## src/rtl/pipelined_adder_n_if.sv

```systemverilog
// Operand/result bus for pipelined_adder_n.
// Handshake: a beat moves on any rising clk edge where valid && ready are both 1.
// The producer holds valid and its payload stable until that edge; ready may change freely.
interface pipelined_adder_n_if #(
  parameter int WIDTH = 34
);
  logic             in_valid;
  logic             in_ready;
  logic [WIDTH-1:0] a;
  logic [WIDTH-1:0] b;
  logic             cin;
  logic             sub;
  logic             out_valid;
  logic             out_ready;
  logic [WIDTH-1:0] sum;
  logic             cout;
  logic             overflow;

  modport master (
    output in_valid, a, b, cin, sub, out_ready,
    input  in_ready, out_valid, sum, cout, overflow
  );

  modport slave (
    input  in_valid, a, b, cin, sub, out_ready,
    output in_ready, out_valid, sum, cout, overflow
  );
endinterface

```

## src/rtl/pipelined_adder_n.sv

```systemverilog
// Add/subtract of two WIDTH-bit operands with the carry chain cut into STAGES
// registered segments; elastic valid/ready pipeline with optional signed saturation.
module pipelined_adder_n #(
  parameter int WIDTH    = 34,
  parameter int STAGES   = 4,
  parameter bit SATURATE = 1'b0
) (
  input logic               clk,
  input logic               reset,
  pipelined_adder_n_if.slave bus
);
  localparam int CHUNK = (WIDTH + STAGES - 1) / STAGES;

  logic             valid_q [STAGES];
  logic             valid_d [STAGES];
  logic [WIDTH-1:0] a_q     [STAGES];
  logic [WIDTH-1:0] a_d     [STAGES];
  logic [WIDTH-1:0] b_q     [STAGES];
  logic [WIDTH-1:0] b_d     [STAGES];
  logic [WIDTH-1:0] s_q     [STAGES];
  logic [WIDTH-1:0] s_d     [STAGES];
  logic             c_q     [STAGES];
  logic             c_d     [STAGES];
  logic             ovf_q   [STAGES];
  logic             ovf_d   [STAGES];

  logic [STAGES-1:0] adv;
  logic              rdy;
  logic              src_v, src_c, src_ovf, seg_c, seg_ovf;
  logic [WIDTH-1:0]  src_a, src_b, src_s, seg_s;
  int                prev;

  // Ripples the carry through the bits owned by segment k; bits outside it pass through.
  function automatic void seg_add(
    input  int               k,
    input  logic [WIDTH-1:0] a_i,
    input  logic [WIDTH-1:0] b_i,
    input  logic [WIDTH-1:0] s_i,
    input  logic             c_i,
    input  logic             ovf_i,
    output logic [WIDTH-1:0] s_o,
    output logic             c_o,
    output logic             ovf_o
  );
    logic c;
    logic c_next;
    s_o   = s_i;
    c     = c_i;
    ovf_o = ovf_i;
    for (int i = 0; i < WIDTH; i++) begin
      if (i >= k * CHUNK && i < (k + 1) * CHUNK) begin
        c_next = (a_i[i] & b_i[i]) | (c & (a_i[i] ^ b_i[i]));
        s_o[i] = a_i[i] ^ b_i[i] ^ c;
        if (i == WIDTH - 1) ovf_o = c ^ c_next;
        c = c_next;
      end
    end
    c_o = c;
  endfunction

  always_comb begin
    adv     = '0;
    src_v   = 1'b0;
    src_a   = '0;
    src_b   = '0;
    src_s   = '0;
    src_c   = 1'b0;
    src_ovf = 1'b0;
    seg_s   = '0;
    seg_c   = 1'b0;
    seg_ovf = 1'b0;
    prev    = 0;
    // A stage may advance when it is empty or everything downstream of it can move.
    rdy = bus.out_ready;
    for (int k = STAGES - 1; k >= 0; k--) begin
      rdy    = !valid_q[k] || rdy;
      adv[k] = rdy;
    end
    for (int k = 0; k < STAGES; k++) begin
      valid_d[k] = valid_q[k];
      a_d[k]     = a_q[k];
      b_d[k]     = b_q[k];
      s_d[k]     = s_q[k];
      c_d[k]     = c_q[k];
      ovf_d[k]   = ovf_q[k];
      prev       = (k > 0) ? k - 1 : 0;
      if (k == 0) begin
        src_v   = bus.in_valid;
        src_a   = bus.a;
        src_b   = bus.sub ? ~bus.b : bus.b;
        src_s   = '0;
        src_c   = bus.sub ? 1'b1 : bus.cin;
        src_ovf = 1'b0;
      end else begin
        src_v   = valid_q[prev];
        src_a   = a_q[prev];
        src_b   = b_q[prev];
        src_s   = s_q[prev];
        src_c   = c_q[prev];
        src_ovf = ovf_q[prev];
      end
      seg_add(k, src_a, src_b, src_s, src_c, src_ovf, seg_s, seg_c, seg_ovf);
      if (SATURATE && k == STAGES - 1 && seg_ovf)
        seg_s = src_a[WIDTH-1] ? {1'b1, {(WIDTH-1){1'b0}}} : {1'b0, {(WIDTH-1){1'b1}}};
      if (adv[k]) begin
        valid_d[k] = src_v;
        if (src_v) begin
          a_d[k]   = src_a;
          b_d[k]   = src_b;
          s_d[k]   = seg_s;
          c_d[k]   = seg_c;
          ovf_d[k] = seg_ovf;
        end
      end
    end
  end

  always_ff @(posedge clk) begin
    for (int k = 0; k < STAGES; k++) begin
      if (reset) begin
        valid_q[k] <= 1'b0;
        a_q[k]     <= '0;
        b_q[k]     <= '0;
        s_q[k]     <= '0;
        c_q[k]     <= 1'b0;
        ovf_q[k]   <= 1'b0;
      end else begin
        valid_q[k] <= valid_d[k];
        a_q[k]     <= a_d[k];
        b_q[k]     <= b_d[k];
        s_q[k]     <= s_d[k];
        c_q[k]     <= c_d[k];
        ovf_q[k]   <= ovf_d[k];
      end
    end
  end

  assign bus.in_ready  = adv[0];
  assign bus.out_valid = valid_q[STAGES-1];
  assign bus.sum       = s_q[STAGES-1];
  assign bus.cout      = c_q[STAGES-1];
  assign bus.overflow  = ovf_q[STAGES-1];
endmodule
```

## src/flat_wrapper.sv

```systemverilog
// flat-port wrapper written by rule: the top's interface ports become plain ports
module pipelined_adder_n_flat 
#(
  parameter int WIDTH    = 34,
  parameter int STAGES   = 4,
  parameter bit SATURATE = 1'b0
)
  (clk, reset, bus_in_valid, bus_a, bus_b, bus_cin, bus_sub, bus_out_ready, bus_in_ready, bus_out_valid, bus_sum, bus_cout, bus_overflow);
  pipelined_adder_n_if #(.WIDTH(WIDTH)) bus_i ();
  input logic clk;
  input logic reset;
  input wire logic [$bits(bus_i.in_valid)-1:0] bus_in_valid;
  input wire logic [$bits(bus_i.a)-1:0] bus_a;
  input wire logic [$bits(bus_i.b)-1:0] bus_b;
  input wire logic [$bits(bus_i.cin)-1:0] bus_cin;
  input wire logic [$bits(bus_i.sub)-1:0] bus_sub;
  input wire logic [$bits(bus_i.out_ready)-1:0] bus_out_ready;
  output wire logic [$bits(bus_i.in_ready)-1:0] bus_in_ready;
  output wire logic [$bits(bus_i.out_valid)-1:0] bus_out_valid;
  output wire logic [$bits(bus_i.sum)-1:0] bus_sum;
  output wire logic [$bits(bus_i.cout)-1:0] bus_cout;
  output wire logic [$bits(bus_i.overflow)-1:0] bus_overflow;
  assign bus_i.in_valid = bus_in_valid;
  assign bus_i.a = bus_a;
  assign bus_i.b = bus_b;
  assign bus_i.cin = bus_cin;
  assign bus_i.sub = bus_sub;
  assign bus_i.out_ready = bus_out_ready;
  assign bus_in_ready = bus_i.in_ready;
  assign bus_out_valid = bus_i.out_valid;
  assign bus_sum = bus_i.sum;
  assign bus_cout = bus_i.cout;
  assign bus_overflow = bus_i.overflow;
  pipelined_adder_n #(.WIDTH(WIDTH), .STAGES(STAGES), .SATURATE(SATURATE)) u_core (.clk(clk), .reset(reset), .bus(bus_i));
endmodule
```

## config.mk

```make
export PLATFORM = ihp-sg13g2
export DESIGN_NAME = pipelined_adder_n_flat
export DESIGN_NICKNAME = d
export VERILOG_FILES = /design/src/rtl/pipelined_adder_n_if.sv /design/src/rtl/pipelined_adder_n.sv /design/src/flat_wrapper.sv
export SDC_FILE = /design/constraint.sdc
export NUM_CORES = 1
export LEC_CHECK = 0
export BUFFER_PORTS_ARGS = -buffer_cell sg13g2_buf_4
export CORE_UTILIZATION = 40
export CTS_CLUSTER_SIZE = 5
export DETAILED_ROUTE_END_ITERATION = 6
export PLACE_DENSITY = 0.68
export SYNTH_ARGS = -nofsm -noshare
export SYNTH_HDL_FRONTEND = slang
export SYNTH_SLANG_ARGS = --single-unit
```

## constraint.sdc

```tcl
create_clock -name clk -period 2.29 [get_ports clk]
set_clock_uncertainty 0.15 [all_clocks]
set_input_delay 0.687 -clock clk [delete_from_list [all_inputs] [get_ports clk]]
set_output_delay 0.687 -clock clk [all_outputs]
set_load 0.02 [all_outputs]
```

Word-level counts from Yosys, hierarchy flattened:

Memory sizes are Yosys's and may differ from the RTL's.
Cells that the tools add are included.

* bits in registers: 0
* bits in writable memories: 420
* input port bits: 74
* output and inout bits: 38
* memories kept: 6

* equality and inequality tests: 4
* muxes and demuxes: 73
* bitwise logic cells: 196
* reduce and logical (&&, ||, !) cells: 10

Memory list
* u_core.a_q: words 4, width 34, read ports 3, clocked after Yosys merged registers in 0, write ports 4, RTL line pipelined_adder_n.sv:16 `logic [WIDTH-1:0] a_q [STAGES];`
* u_core.b_q: words 4, width 34, read ports 3, clocked after Yosys merged registers in 0, write ports 4, RTL line pipelined_adder_n.sv:18 `logic [WIDTH-1:0] b_q [STAGES];`
* u_core.s_q: words 4, width 34, read ports 4, clocked after Yosys merged registers in 0, write ports 4, RTL line pipelined_adder_n.sv:20 `logic [WIDTH-1:0] s_q [STAGES];`
* u_core.c_q: words 4, width 1, read ports 4, clocked after Yosys merged registers in 0, write ports 4, RTL line pipelined_adder_n.sv:22 `logic c_q [STAGES];`
* u_core.ovf_q: words 4, width 1, read ports 3, clocked after Yosys merged registers in 0, write ports 4, RTL line pipelined_adder_n.sv:24 `logic ovf_q [STAGES];`
* u_core.valid_q: words 4, width 1, read ports 4, clocked after Yosys merged registers in 0, write ports 4, RTL line pipelined_adder_n.sv:14 `logic valid_q [STAGES];`

Operators with widths (number)
* 2-to-1 mux 34 bit: 37
* bitwise XOR 1 bit: 69
* bitwise AND 1 bit: 68
* OR 1 bit: 58
* 2-to-1 mux 1 bit: 36
* inverter 34 bit: 1
* AND reduction 3 bit: 2
* logical NOT 1 bit: 4
* logical OR 1 bit: 4
* != test 2 bit (second input constant): 2
* != test 1 bit (second input constant): 2

Logic depth before layout (Yosys ltp):

Gate-level depths: netlist of run 1.

* depth after elaboration: 24
* depth in mapped cells: 13
* depth with buffers taken out: 9

Worst setup path before layout of run 1:

No wires, ideal clock.

* path kind: input port to flip-flop
* from: input port bus_b[0]
* to: memory u_core.s_q[0][8]
* library setup time: 125 ps
* arrival: 2068 ps
* setup slack: -53 ps
* stages on the path: 13
* path through: buf_8 and2_1 a21o_1 a221oi_1 buf_4 o21ai_1 o21ai_1 buf_4 o21ai_1 a221oi_1 buf_2 and4_1 nor4_2

RTL lines
* from (decl): RTL line flat_wrapper.sv:14 `input wire logic [$bits(bus_i.b)-1:0] bus_b;`
* to (decl): RTL line pipelined_adder_n.sv:20

Worst setup path after layout of run 1:

* from: input port bus_out_ready
* to: output port bus_in_ready

* longest elaborated chain between the ends: 4

Ends and longest elaborated chain
* from (decl): RTL line flat_wrapper.sv:17 `input wire logic [$bits(bus_i.out_ready)-1:0] bus_out_ready;`
* logical OR 1 bit (4 in a row): RTL line pipelined_adder_n.sv:76 `rdy = !valid_q[k] || rdy;`
* to (decl): RTL line flat_wrapper.sv:18 `output wire logic [$bits(bus_i.in_ready)-1:0] bus_in_ready;`

No other way between the ends.

==> results of run 1 <==
report_power, final:
group	switching (mW)	internal, mW
logic	0.289	0.234
registers	0.0530	4.70
clock network	0.998	2.07
total	1.34	7.01
final timing paths:
check,end,startpoint
worst max-delay path,bus_in_ready,bus_out_ready
worst min-delay path,u_core.a_q[1][27]$_SDFFE_PP0P_,u_core.a_q[0][61]$_SDFFE_PP0P_
worst max register to register,u_core.ovf_q[1][1]$_SDFFE_PP0P_,u_core.b_q[1][27]$_SDFFE_PP0P_
worst min register to register,u_core.a_q[1][27]$_SDFFE_PP0P_,u_core.a_q[0][61]$_SDFFE_PP0P_
sequential cells by signal, indices dropped and copies added, names as in the netlist:
signal,cells
u_core.s_q,88
u_core.ovf_q,1
u_core.valid_q,4
u_core.b_q,48
u_core.c_q,4
u_core.a_q,48
cells by family after synthesis:
group           count (synthesis)
compound gates                250
xor+xnor                       90
buf+inv                       114
flops                         193
mux                             2
other cells                     1
simple gates                  525
per-layer routing:
layer	track usage (%)	routed length, um	part of all wire, %
Metal2	16.1	16400	53
Metal3	11.8	14400	46
Metal4	0	202	0.65
Metal5	0	7	0.023
stage by stage:
stage	power (mW)	TNS, ns	std cells
5_1_grt	8.63	0	1553
6_report	8.35	0	1553
2_1_floorplan	5.13	-0.0382	1367
4_1_cts	8.42	0	1553
3_5_place_dp	5.32	-0.112	1503
3_3_place_gp	5.31	-0.0676	1503
synth_stat cells, drive strengths merged:
library cell / instances / share of area, %
a21o: 10 / 0.70
xnor2: 50 / 4.0
and4: 1 / 0.080
or3: 4 / 0.28
buf: 95 / 4.3
nor2b: 7 / 0.35
a22oi: 7 / 0.42
a21oi: 183 / 9.2
inv: 19 / 0.57
and3: 4 / 0.28
a221oi: 6 / 0.48
nand2: 323 / 13
nor4: 2 / 0.18
or2: 10 / 0.50
and2: 8 / 0.40
nand4: 3 / 0.18
xor2: 40 / 3.2
nand3b: 7 / 0.49
tiehi: 1 / 0.040
nor2: 87 / 3.5
nand3: 14 / 0.70
mux2: 2 / 0.20
o21ai: 44 / 2.2
nand2b: 11 / 0.55
dfrbpq: 193 / 52
nor3: 44 / 2.2
critical path: stages:
cell            delay [ns]
sg13g2_buf_4          0.06
sg13g2_nor2b_1        0.10
sg13g2_nand2_1        0.10
sg13g2_nor2_1         0.11
sg13g2_nand2_1        0.16
sg13g2_buf_4          0.13
final cells by class:
type / instances / area [um^2]
timing repair buffer: 231 / 2620
clock inverter: 1 / 5.44
sequential: 193 / 9450
fill: 2551 / 21200
clock buffer: 49 / 1500
inverter: 19 / 103
tie: 193 / 1400
multi-input combinational: 867 / 7790
==> flow_results.org, run 1 <==
** Floorplan
- Vertical die dimension :: 248 um
- Core Footprint :: 44100 um^2
- Width of the chip :: 248 um
- The floorplan step defined a die boundary enclosing 61500 um^2.
- For this floorplan the total number of well-tap instances is 0.
- In this run the core area contains 55 standard-cell rows.
- 112 I/O pins were placed.
- Initial core utilization :: 41.1%

** Route
- After detailed routing, the average wire length per cell comes to 19.9 um.
- Post-detailed-route count of antenna-violating nets :: 0
- After the first detailed-routing iteration, the DRC count stood at between 200 and 300.
- After detailed routing, the number of remaining DRC violations is 0.
- Detailed Route WL :: 31.0 mm
- Detailed routing inserted a total of 8007 vias.
- After detailed routing, the number of vias per cell comes to 5.16.
- First-pass iteration count of the detailed router :: 4

** Cells and area
- At the end of the flow, the number of nets in the layout was 1628.
- Final antenna diode count :: 0
- Of the cells placed in the final design, the portion with a size suffix greater than 1 is 11.7%.
- Once layout is done, the placed cells without fillers occupy 22900 um^2.
- Final standard cell utilization of the core :: 51.9%
- Most frequent cells in the layout :: sg13g2_nand2_1, sg13g2_dfrbpq_1, sg13g2_tiehi
- Area added between synthesis and finish :: 26.2%
- Leading cell type in the layout, fill and taps excluded :: sg13g2_nand2_1

** Setup path
- STA puts the critical path data required time at 1.45 ns.
- Setup crit start kind :: primary input
- Crit path max fanout :: 3
- STA classifies the critical path endpoint as an output pin.
- Critical path class :: in -> out
- Data arrives at the worst endpoint at approximately 1.4 ns.
- Worst-case register-to-register setup slack :: 0.48 ns
- R2R cell count :: 9

** STA
- At the pin with the least slew margin, the transition time is just over 0.3 ns.
- Count of endpoints failing setup in the final report :: 0
- The max-fanout violation count is 1.
- Clock period minus worst slack :: approximately 2.2 ns
- Final setup margin :: 0.0977 ns
- Fin. Hold Viols :: 0
- The total count of max-transition violations in the final report came to 0.
- Worst hold slack :: 0.139 ns
- Final cycle utilization of the critical path :: 95.7%
- Headroom to the max-slew limit came out at 87.7%.
- Derived from the worst setup path, the maximum achievable clock frequency is 456 MHz.
- RSZ-0062 raised after global routing :: no

** Logic synthesis
- The netlist uses 30 different library cells.
- In the synthesized netlist, mux cells make up 0.200% of the area.
- Synth Register Bits :: 193
- After synthesis, the largest family of logic cells by area is simple AND/OR/NAND/NOR gates.
- For this run, the number of Yosys warnings is 1.
- Mean Syn Cell Area :: 15.4 um^2
- After Yosys synthesis, XOR and XNOR cells account for 7.21% of the synthesized area.
- Simple-Gate Fraction of Synth Area :: 22.6%
- In the synthesized netlist, the number of instances is 1175.
- For this run, the register share of the synthesized area comes to 52.2%.
- Compound-cell area share of the yosys netlist :: 13.0%
- Cell area after synthesis :: between 15000 and 20000 um^2

** Global route
- GRT Total Usage :: 6.87%
- Global-route wire length before repair :: 51.2 mm
- The via count of the first global-routing pass came to 8644.
- Summed over all layers, the global routing overflow is 0.
- Largest net degree at the start of global routing :: 17
- The initial antenna violation count is 0.

** Clocking
- The tree is rooted in a sg13g2_buf_8.
- Clock transition time at the flip-flop clock pins of the worst setup and hold paths :: approximately 0.030 ns
- Maximum count of clock buffers along a single path :: 3
- Number of setup buffers added after CTS :: 0
- The clock drives about 190 sinks.
- Number of buffers added to fix hold violations after cts :: 0
- Number of H-tree levels :: 5
- The number of gates resized after CTS was 0.
- TritonCTS clock tree :: built
- Counting the buffers created by CTS gives 49.
- For the worst-skew pair, the clock arrives at the later sink with an insertion delay of 0.38 ns.

** Placement
- Detailed placement finished with a half-perimeter wire length of 24.8 mm.
- Placed cell areas :: ~21000 um^2
- Input and output buffers added on the ports amount to 111.
- Prior to clock tree synthesis, the placed netlist has a worst setup slack of -0.0549 ns.
- GPL Wtd Cong :: 0.511

** Outcome
- The run finished, with violations left.
- The checks that failed: fanout limit.

** Power
- Pwr per Cell Area :: 365 nW/um^2
- Leakage power total :: 1440 nW
- Worst-case vdd ir drop :: approximately 9500 uV

** Run
- Across the run, the number of max-cap violations was 0.

** Hold path
- The worst hold path passes through 2 cells.
- In this run the worst hold path is classified as reg -> reg.
No activity file was read; power rests on OpenSTA's default activity.
==> run 2: changes to the inputs <==
CORE_MARGIN = 24   (was unset)
clock period = 1.9 ns   (was 2.29 ns; I/O delays follow)
==> flow_results.org, run 2 (same netlist as run 1, synthesis figures left out) <==
** Route
- For this run, design rule violations remaining after detail routing come to 0.
- In this run, the number of DRC markers left after iteration 0 of detailed routing was roughly 330.
- First-pass iteration count of the detailed router :: 4
- After detailed routing, the average wire length per cell comes to 20.7 um.
- Summed over all layers, the routed wires come to 32.6 mm.
- Post-detailed-route count of antenna-violating nets :: 0
- The routed layout has 8152 vias.
- Via-per-instance ratio :: 5.18

** STA
- For the pin with the worst max-slew slack, the measured transition is 0.319 ns.
- The max-fanout violation count came to 1.
- The count of final hold-check violations is 0.
- Subtracting the final worst setup slack from the clock period gives around 1.9 ns.
- Count of endpoints failing setup in the final report :: 0
- For this run, the top clock speed supported by timing is 532 MHz.
- Worst hold slack :: 0.140 ns
- Final cycle utilization of the critical path :: a little under 100%
- RSZ-0062 raised after global routing :: yes
- Setup slack closes at 0.0193 ns.
- Relative max-transition margin :: 87.3%
- Final slew viol count :: 0

** Cells and area
- Final antenna diode count :: 0
- Leading cell type in the layout, fill and taps excluded :: sg13g2_nand2_1
- The largest registers in the layout are u_core.s_q: 88 flops, u_core.a_q: 48 flops, u_core.b_q: 48 flops.
- From synthesis to final layout, the design area changed by 28.4%.
- Most frequent cells in the layout :: sg13g2_nand2_1, sg13g2_dfrbpq_1, sg13g2_tiehi
- Final-stage net count :: 1650
- Final instance area :: around 23000 um^2
- Fraction of final layout cells sized beyond drive strength 1 :: 13.5%
- After the flow finishes, the layout carries non-filler instances totaling 1575.
- More flip-flops sit in one register than any other, and that register is u_core.s_q.
- The register with the most flip-flops in the layout has 88 of them.

** Clocking
- Clock-pin slew was measured on the worst setup and hold paths at 0.03 ns.
- CTS placed an instance of sg13g2_buf_8 at the clock tree root.
- Source-to-sink clock delay at the later pin of the worst-skew pair :: 0.37 ns
- Maximum count of clock buffers along a single path :: 3
- The number of hold buffers added after CTS was 0.
- The clock tree synthesis step divided the H-tree into 5 levels.
- TritonCTS clock tree :: built
- In this run, CTS created clock tree buffers numbering between 40 and 50.
- Counting every sink on the clock net gives 193.

** Floorplan
- # rows :: 55
- Tap insertion was completed with 0 tapcells.
- Vertical die dimension :: 261 um
- The die is 261 um wide.
- Initial core utilization :: between 40% and 50%
- Core Footprint :: 44200 um^2
- Die Outline Area :: 68100 um^2
- # IOs :: 112

** Global route
- Aggregate global routing overflow :: 0
- Largest net degree at the start of global routing :: 17
- The first global-routing pass estimated 52.9 mm of wire.
- Global routing consumed, over all layers together, under 10% of the routing resources.
- The initial antenna violation count is 0.
- The via count of the first global-routing pass was a little under 9000.

** Setup path
- Crit path max fanout :: 5
- For the worst setup path, the data arrival time is ~2.0 ns.
- Critical path class :: in -> reg
- The worst setup path is launched from a primary input.
- For the worst setup path, the data required time is a little under 2 ns.
- The worst register-to-register path has a setup slack of 0.15 ns.
- Sort of element at the end of the critical path :: flip-flop

** Placement
- Placed cell areas :: 21700 um^2
- Total half-perimeter wirelength after legalization and detailed placement :: about 26 mm
- Number of placed instances with taps included :: ~1500
- During placement, the flow inserted port buffers numbering 111.
- GPL Wtd Cong :: 0.512
- Prior to clock tree synthesis, the placed netlist has a worst setup slack of -0.393 ns.

** Power
- Dividing total power by cell area gives a power density of roughly 430 nW/um^2.
- Worst-case vdd ir drop :: about 18000 uV
- Leakage power total :: between 1000 and 1500 nW

** Run
- Across the run, the number of max-cap violations was 0.

** Hold path
- The tightest min-delay check is of the reg -> reg type.

** Outcome
- Failing checks :: fanout limit
- The flow ran to the end, but the final reports show violations.
## run 2: cell count changes in the layout (fill, tap and decap cells not counted), sizes merged
cell | previous run | this run
buf | 280 | 302
## run 2: stage by stage
step | setup TNS (ns) | total power, mW | utilization, %
after floorplan | -0.920 | 6.19 | -
after global placement | -1.37 | 6.43 | 49.0
after detailed placement | -2.05 | 6.44 | 49.0
after CTS | 0 | 10.2 | 52.4
after global routing | -0.124 | 10.5 | 52.6
final | 0 | 10.1 | 52.6
## run 2: routing by layer
metal   wire (um)  vias to the layer above  GRT usage [%]
Metal3      15100                       52           10.9
Metal1          -                     4612              -
Metal2      17200                     3486           15.1
Metal4        227                        2         0.0315
Metal5          4                        -              0
## run 2: repair_timing
item,in CTS,in global routing
gates resized for setup,2,12
pin swaps,0,14
endpoints found under the setup margin,1,10
setup buffers,0,2
## run 2: power by group
part | switching, mW | internal, mW
sequential | 0.0669 | 5.67
clock | 1.21 | 2.50
combinational | 0.360 | 0.311
total | 1.64 | 8.48
## run 2: final timing paths
path,start,end,cells after the start
worst max-delay path,bus_cin,u_core.s_q[0][8]$_SDFFE_PP0P_,11
worst min-delay path,u_core.a_q[0][61]$_SDFFE_PP0P_,u_core.a_q[1][27]$_SDFFE_PP0P_,2
worst max register to register,u_core.b_q[1][27]$_SDFFE_PP0P_,u_core.ovf_q[1][1]$_SDFFE_PP0P_,9
worst min register to register,u_core.a_q[0][61]$_SDFFE_PP0P_,u_core.a_q[1][27]$_SDFFE_PP0P_,2
## run 2: cell type report
class                      instances  area [um^2]
fill                            2551        20900
sequential                       193         9450
multi-input combinational        867         7830
timing repair buffer             253         2970
clock buffer                      49         1500
tie                              193         1400
inverter                          19          105
clock inverter                     1         5.44
## run 2: critical path, stage by stage
cell and delay, ns:
sg13g2_buf_8 0.05, sg13g2_a221oi_1 0.07, sg13g2_a21o_1 0.13, sg13g2_a221oi_1 0.21, sg13g2_o21ai_1 0.13, sg13g2_o21ai_1 0.20
sg13g2_o21ai_1 0.12, sg13g2_a221oi_1 0.16, sg13g2_buf_2 0.13, sg13g2_and4_1 0.15, sg13g2_nor4_2 0.04
==> run 3: changes to the inputs <==
CORE_UTILIZATION = 43   (was 40)
PLACE_DENSITY = 0.7   (was 0.68)
clock period = 2.4 ns   (was 1.9 ns; I/O delays follow)
==> flow_results.org, run 3 (same netlist as run 1, synthesis figures left out) <==
** Cells and area
- Cells with a size suffix above 1 make up approximately 11% of the layout.
- Excluding fillers, the count of instances in the completed layout stands at 1549.
- Top register by number of flip-flops :: u_core.s_q
- The final layout contains 1624 nets.
- Area added between synthesis and finish :: 26.1%
- Footprint of the multi-input gates :: just under 8000 um^2
- Flip-flop count of the largest register, all copies and words added :: slightly below 90
- In the layout the commonest cells are sg13g2_nand2_1, sg13g2_dfrbpq_1, sg13g2_tiehi.
- After filler insertion, the fill cell instance count of the layout stands at ~2300.
- Leaving out fill and tap cells, the most frequent cell in the layout is sg13g2_nand2_1.
- The largest registers in the layout are u_core.s_q: 88 flops, u_core.a_q: 48 flops, u_core.b_q: 48 flops.
- The repair_antennas step left the layout with diodes totalling 0.
- Reg area :: 9450 um^2

** Setup path
- CP Data Required Time :: roughly 1.5 ns
- The critical path goes through buf_4 > nor2b_1 > nand2_1 > nor2_1 > nand2_1 > buf_4.
- In this design, the stage delay of the slowest critical-path cell is 0.16 ns.
- Cell type of the slowest stage on the worst timing path :: sg13g2_nand2_1
- R2R cell count :: 9
- Buffers plus inverters on the worst setup path :: 2
- Family of cells with the greatest summed delay on the critical path :: simple AND/OR/NAND/NOR gates
- Setup slack on the worst reg-to-reg path comes out at 0.61 ns.
- In this run the critical register-to-register path is launched from u_core.b_q[1][27]$_SDFFE_PP0P_.
- Capture instance of the worst register-to-register path :: u_core.ovf_q[1][1]$_SDFFE_PP0P_
- Crit path max fanout :: 3
- Setup crit start kind :: primary input
- Critical path class :: in -> out
- Arrival time worst endpoint :: 1.37 ns
- Sort of element at the end of the critical path :: output pin

** Clocking
- The longest clock path from root to sink contains 3 buffers.
- Number of buffers created by CTS :: 49
- In this run, post-CTS hold repair placed 0 buffers.
- Number of H-tree levels :: 5
- Number of clock sinks seen by CTS :: 193
- Buffers added to address setup during post-CTS repair amount to 0.
- Post-CTS Resized :: 0
- TritonCTS built the clock tree.
- Clock latency on the worst-skew pair, taken at its later pin, is 0.37 ns.
- Clock transition time at the flip-flop clock pins of the worst setup and hold paths :: 0.03 ns
- The tree is rooted in a sg13g2_buf_8.

** Power
- The analysis attributes to net switching a power of 1.28 mW.
- Of the total power, the share spent switching nets is 16.0%.
- Sequential group share of total power :: 57.0%
- Fraction of power consumed by combinational cells :: 6.3%
- Pwr per Cell Area :: 349 nW/um^2
- Leakage power total :: 1260 nW
- Overall power consumption after layout is estimated at 7.97 mW.
- The internal power of the cells totals 6.69 mW.
- Worst-case vdd ir drop :: 9420 uV
- The share of total power dissipated in the clock network is 36.7%.

** Run
- Total of max-cap violations :: 0

** Floorplan
- The floorplan has 53 rows.
- Width of the chip :: ~250 um
- # IOs :: 112
- The design received a total of 0 well taps at floorplan.
- In this run the vertical extent of the chip is 253 um.
- The floorplan step defined a die boundary enclosing 64200 um^2.
- Initial core utilization :: 44.2%
- The region available for standard cell placement spans 41100 um^2.

** Global route
- Global-route wire length before repair :: approximately 53 mm
- The initial antenna violation count is 0.
- Largest net degree at the start of global routing :: 17
- After global routing the overflow that remains totals 0.
- Vias in the first global route :: between 8000 and 9000
- GRT Total Usage :: 6.79%

** Placement
- Detailed placement ended at an HPWL of roughly 26 mm.
- The congestion estimate from routability-driven global placement came to 0.512.
- Post-placement setup slack :: -0.117 ns
- Number of placed instances with taps included :: 1499
- Count of buffers inserted at the top-level ports :: 111

** STA
- Headroom to the max-slew limit came out at 81.5%.
- Final cycle utilization of the critical path :: 93.2%
- For the finished layout, the period the worst path requires is between 2 and 2.5 ns.
- After layout, the worst setup slack is 0.162 ns.
- Pin slew with the least headroom to its limit :: between 0.4 and 0.5 ns
- Setup violations remaining at the end of the flow were counted as 0.
- Setup repair after global routing left no endpoint under its margin.
- Maximum clock frequency :: 447 MHz
- Final slew viol count :: 0
- Max-fanout violation count :: 1
- The count of final hold-check violations came to 0.
- Summed over all failing endpoints, the final setup total negative slack is 0 ns.

** Route
- DRC :: 0
- The first routing iteration left 289 violations.
- Before antenna repair, the detailed router went through 4 iterations.
- Detailed Route WL :: 32.1 mm
- Once detail routing completed, the nets flagged for antenna violations numbered 0.
- Via count of the routed design :: 8142
- Via-per-instance ratio :: 5.26
- Routed length per instance :: 20.7 um

** Outcome
- The checks that failed: fanout limit.
- The flow ran to the end, but the final reports show violations.

** Hold path
- The worst hold path begins at u_core.s_q[2][2]$_SDFFE_PP0P_.
- The worst hold path passes through 2 cells.
- The tightest min-delay check is of the reg -> reg type.
- End point of the worst hold path :: u_core.s_q[3][2]$_SDFFE_PP0P_
==> run 3: changes by cell type in the layout (fill, tap and decap cells not counted), moves of 2 or more <==
cell            before  now
sg13g2_nand2_1     321  323
sg13g2_nand2_2       2    0
sg13g2_buf_2        24    4
sg13g2_a21oi_2       2    0
sg13g2_a21oi_1     181  183
sg13g2_buf_8        47   37
sg13g2_nor3_2        2    0
sg13g2_buf_1       100  103
sg13g2_nor3_1       42   44
==> run 3: routing by layer <==
metal | vias up | global-route usage [%] | routed length [um]
Metal1 | 4549 | - | -
Metal2 | 3523 | 15.7 | 16700
Metal3 | 65 | 11.8 | 15200
Metal4 | 5 | 0.00670 | 196
Metal5 | - | 0 | 13
==> run 3: how the worst max path moves through the flow <==
stage | to | from | cells after the start | slack [ns]
after floorplan | u_core.s_q[0][8]$_SDFFE_PP0P_ | bus_b[0] | 13 | 0.02
after global placement | u_core.b_q[0][28]$_SDFFE_PP0P_ | bus_sub | 9 | -0.03
after detailed placement | u_core.b_q[0][32]$_SDFFE_PP0P_ | bus_sub | 9 | -0.12
after CTS | bus_in_ready | bus_out_ready | 6 | 0.15
after global routing | bus_in_ready | bus_out_ready | 6 | 0.07
final | bus_in_ready | bus_out_ready | 6 | 0.16
==> run 3: power by group through the flow <==
stage | logic [mW] | clock network (mW) | registers [mW]
after floorplan | 0.339 | 0 | 4.56
after global placement | 0.487 | 0 | 4.58
after detailed placement | 0.498 | 0 | 4.58
after CTS | 0.500 | 2.97 | 4.54
after global routing | 0.568 | 3.11 | 4.55
final | 0.502 | 2.92 | 4.54
==> run 3: final cells by class <==
| class | count | area share (%) |
|---|---|---|
| clock buffer | 49 | 6.58 |
| clock inverter | 1 | 0.0238 |
| inverter | 19 | 0.453 |
| multi-input combinational | 867 | 34.1 |
| sequential | 193 | 41.4 |
| tie | 193 | 6.13 |
| timing repair buffer | 227 | 11.3 |
==> run 3: worst min-delay path, stage by stage, from the launching register on <==
cell and delay [ns]:
sg13g2_dfrbpq_1 0.17, sg13g2_nand2_1 0.03, sg13g2_a21oi_1 0.05
==> run 3: per-stage QoR <==
stage          utilization [%]  area [um^2]  hold slack (ns)
6_report                  55.7        22900            0.140
5_1_grt                   55.7        22900            0.143
4_1_cts                   55.7        22900            0.135
3_5_place_dp              52.0        21300            0.133
3_3_place_gp              52.0        21300            0.131
2_1_floorplan                -        19500            0.117
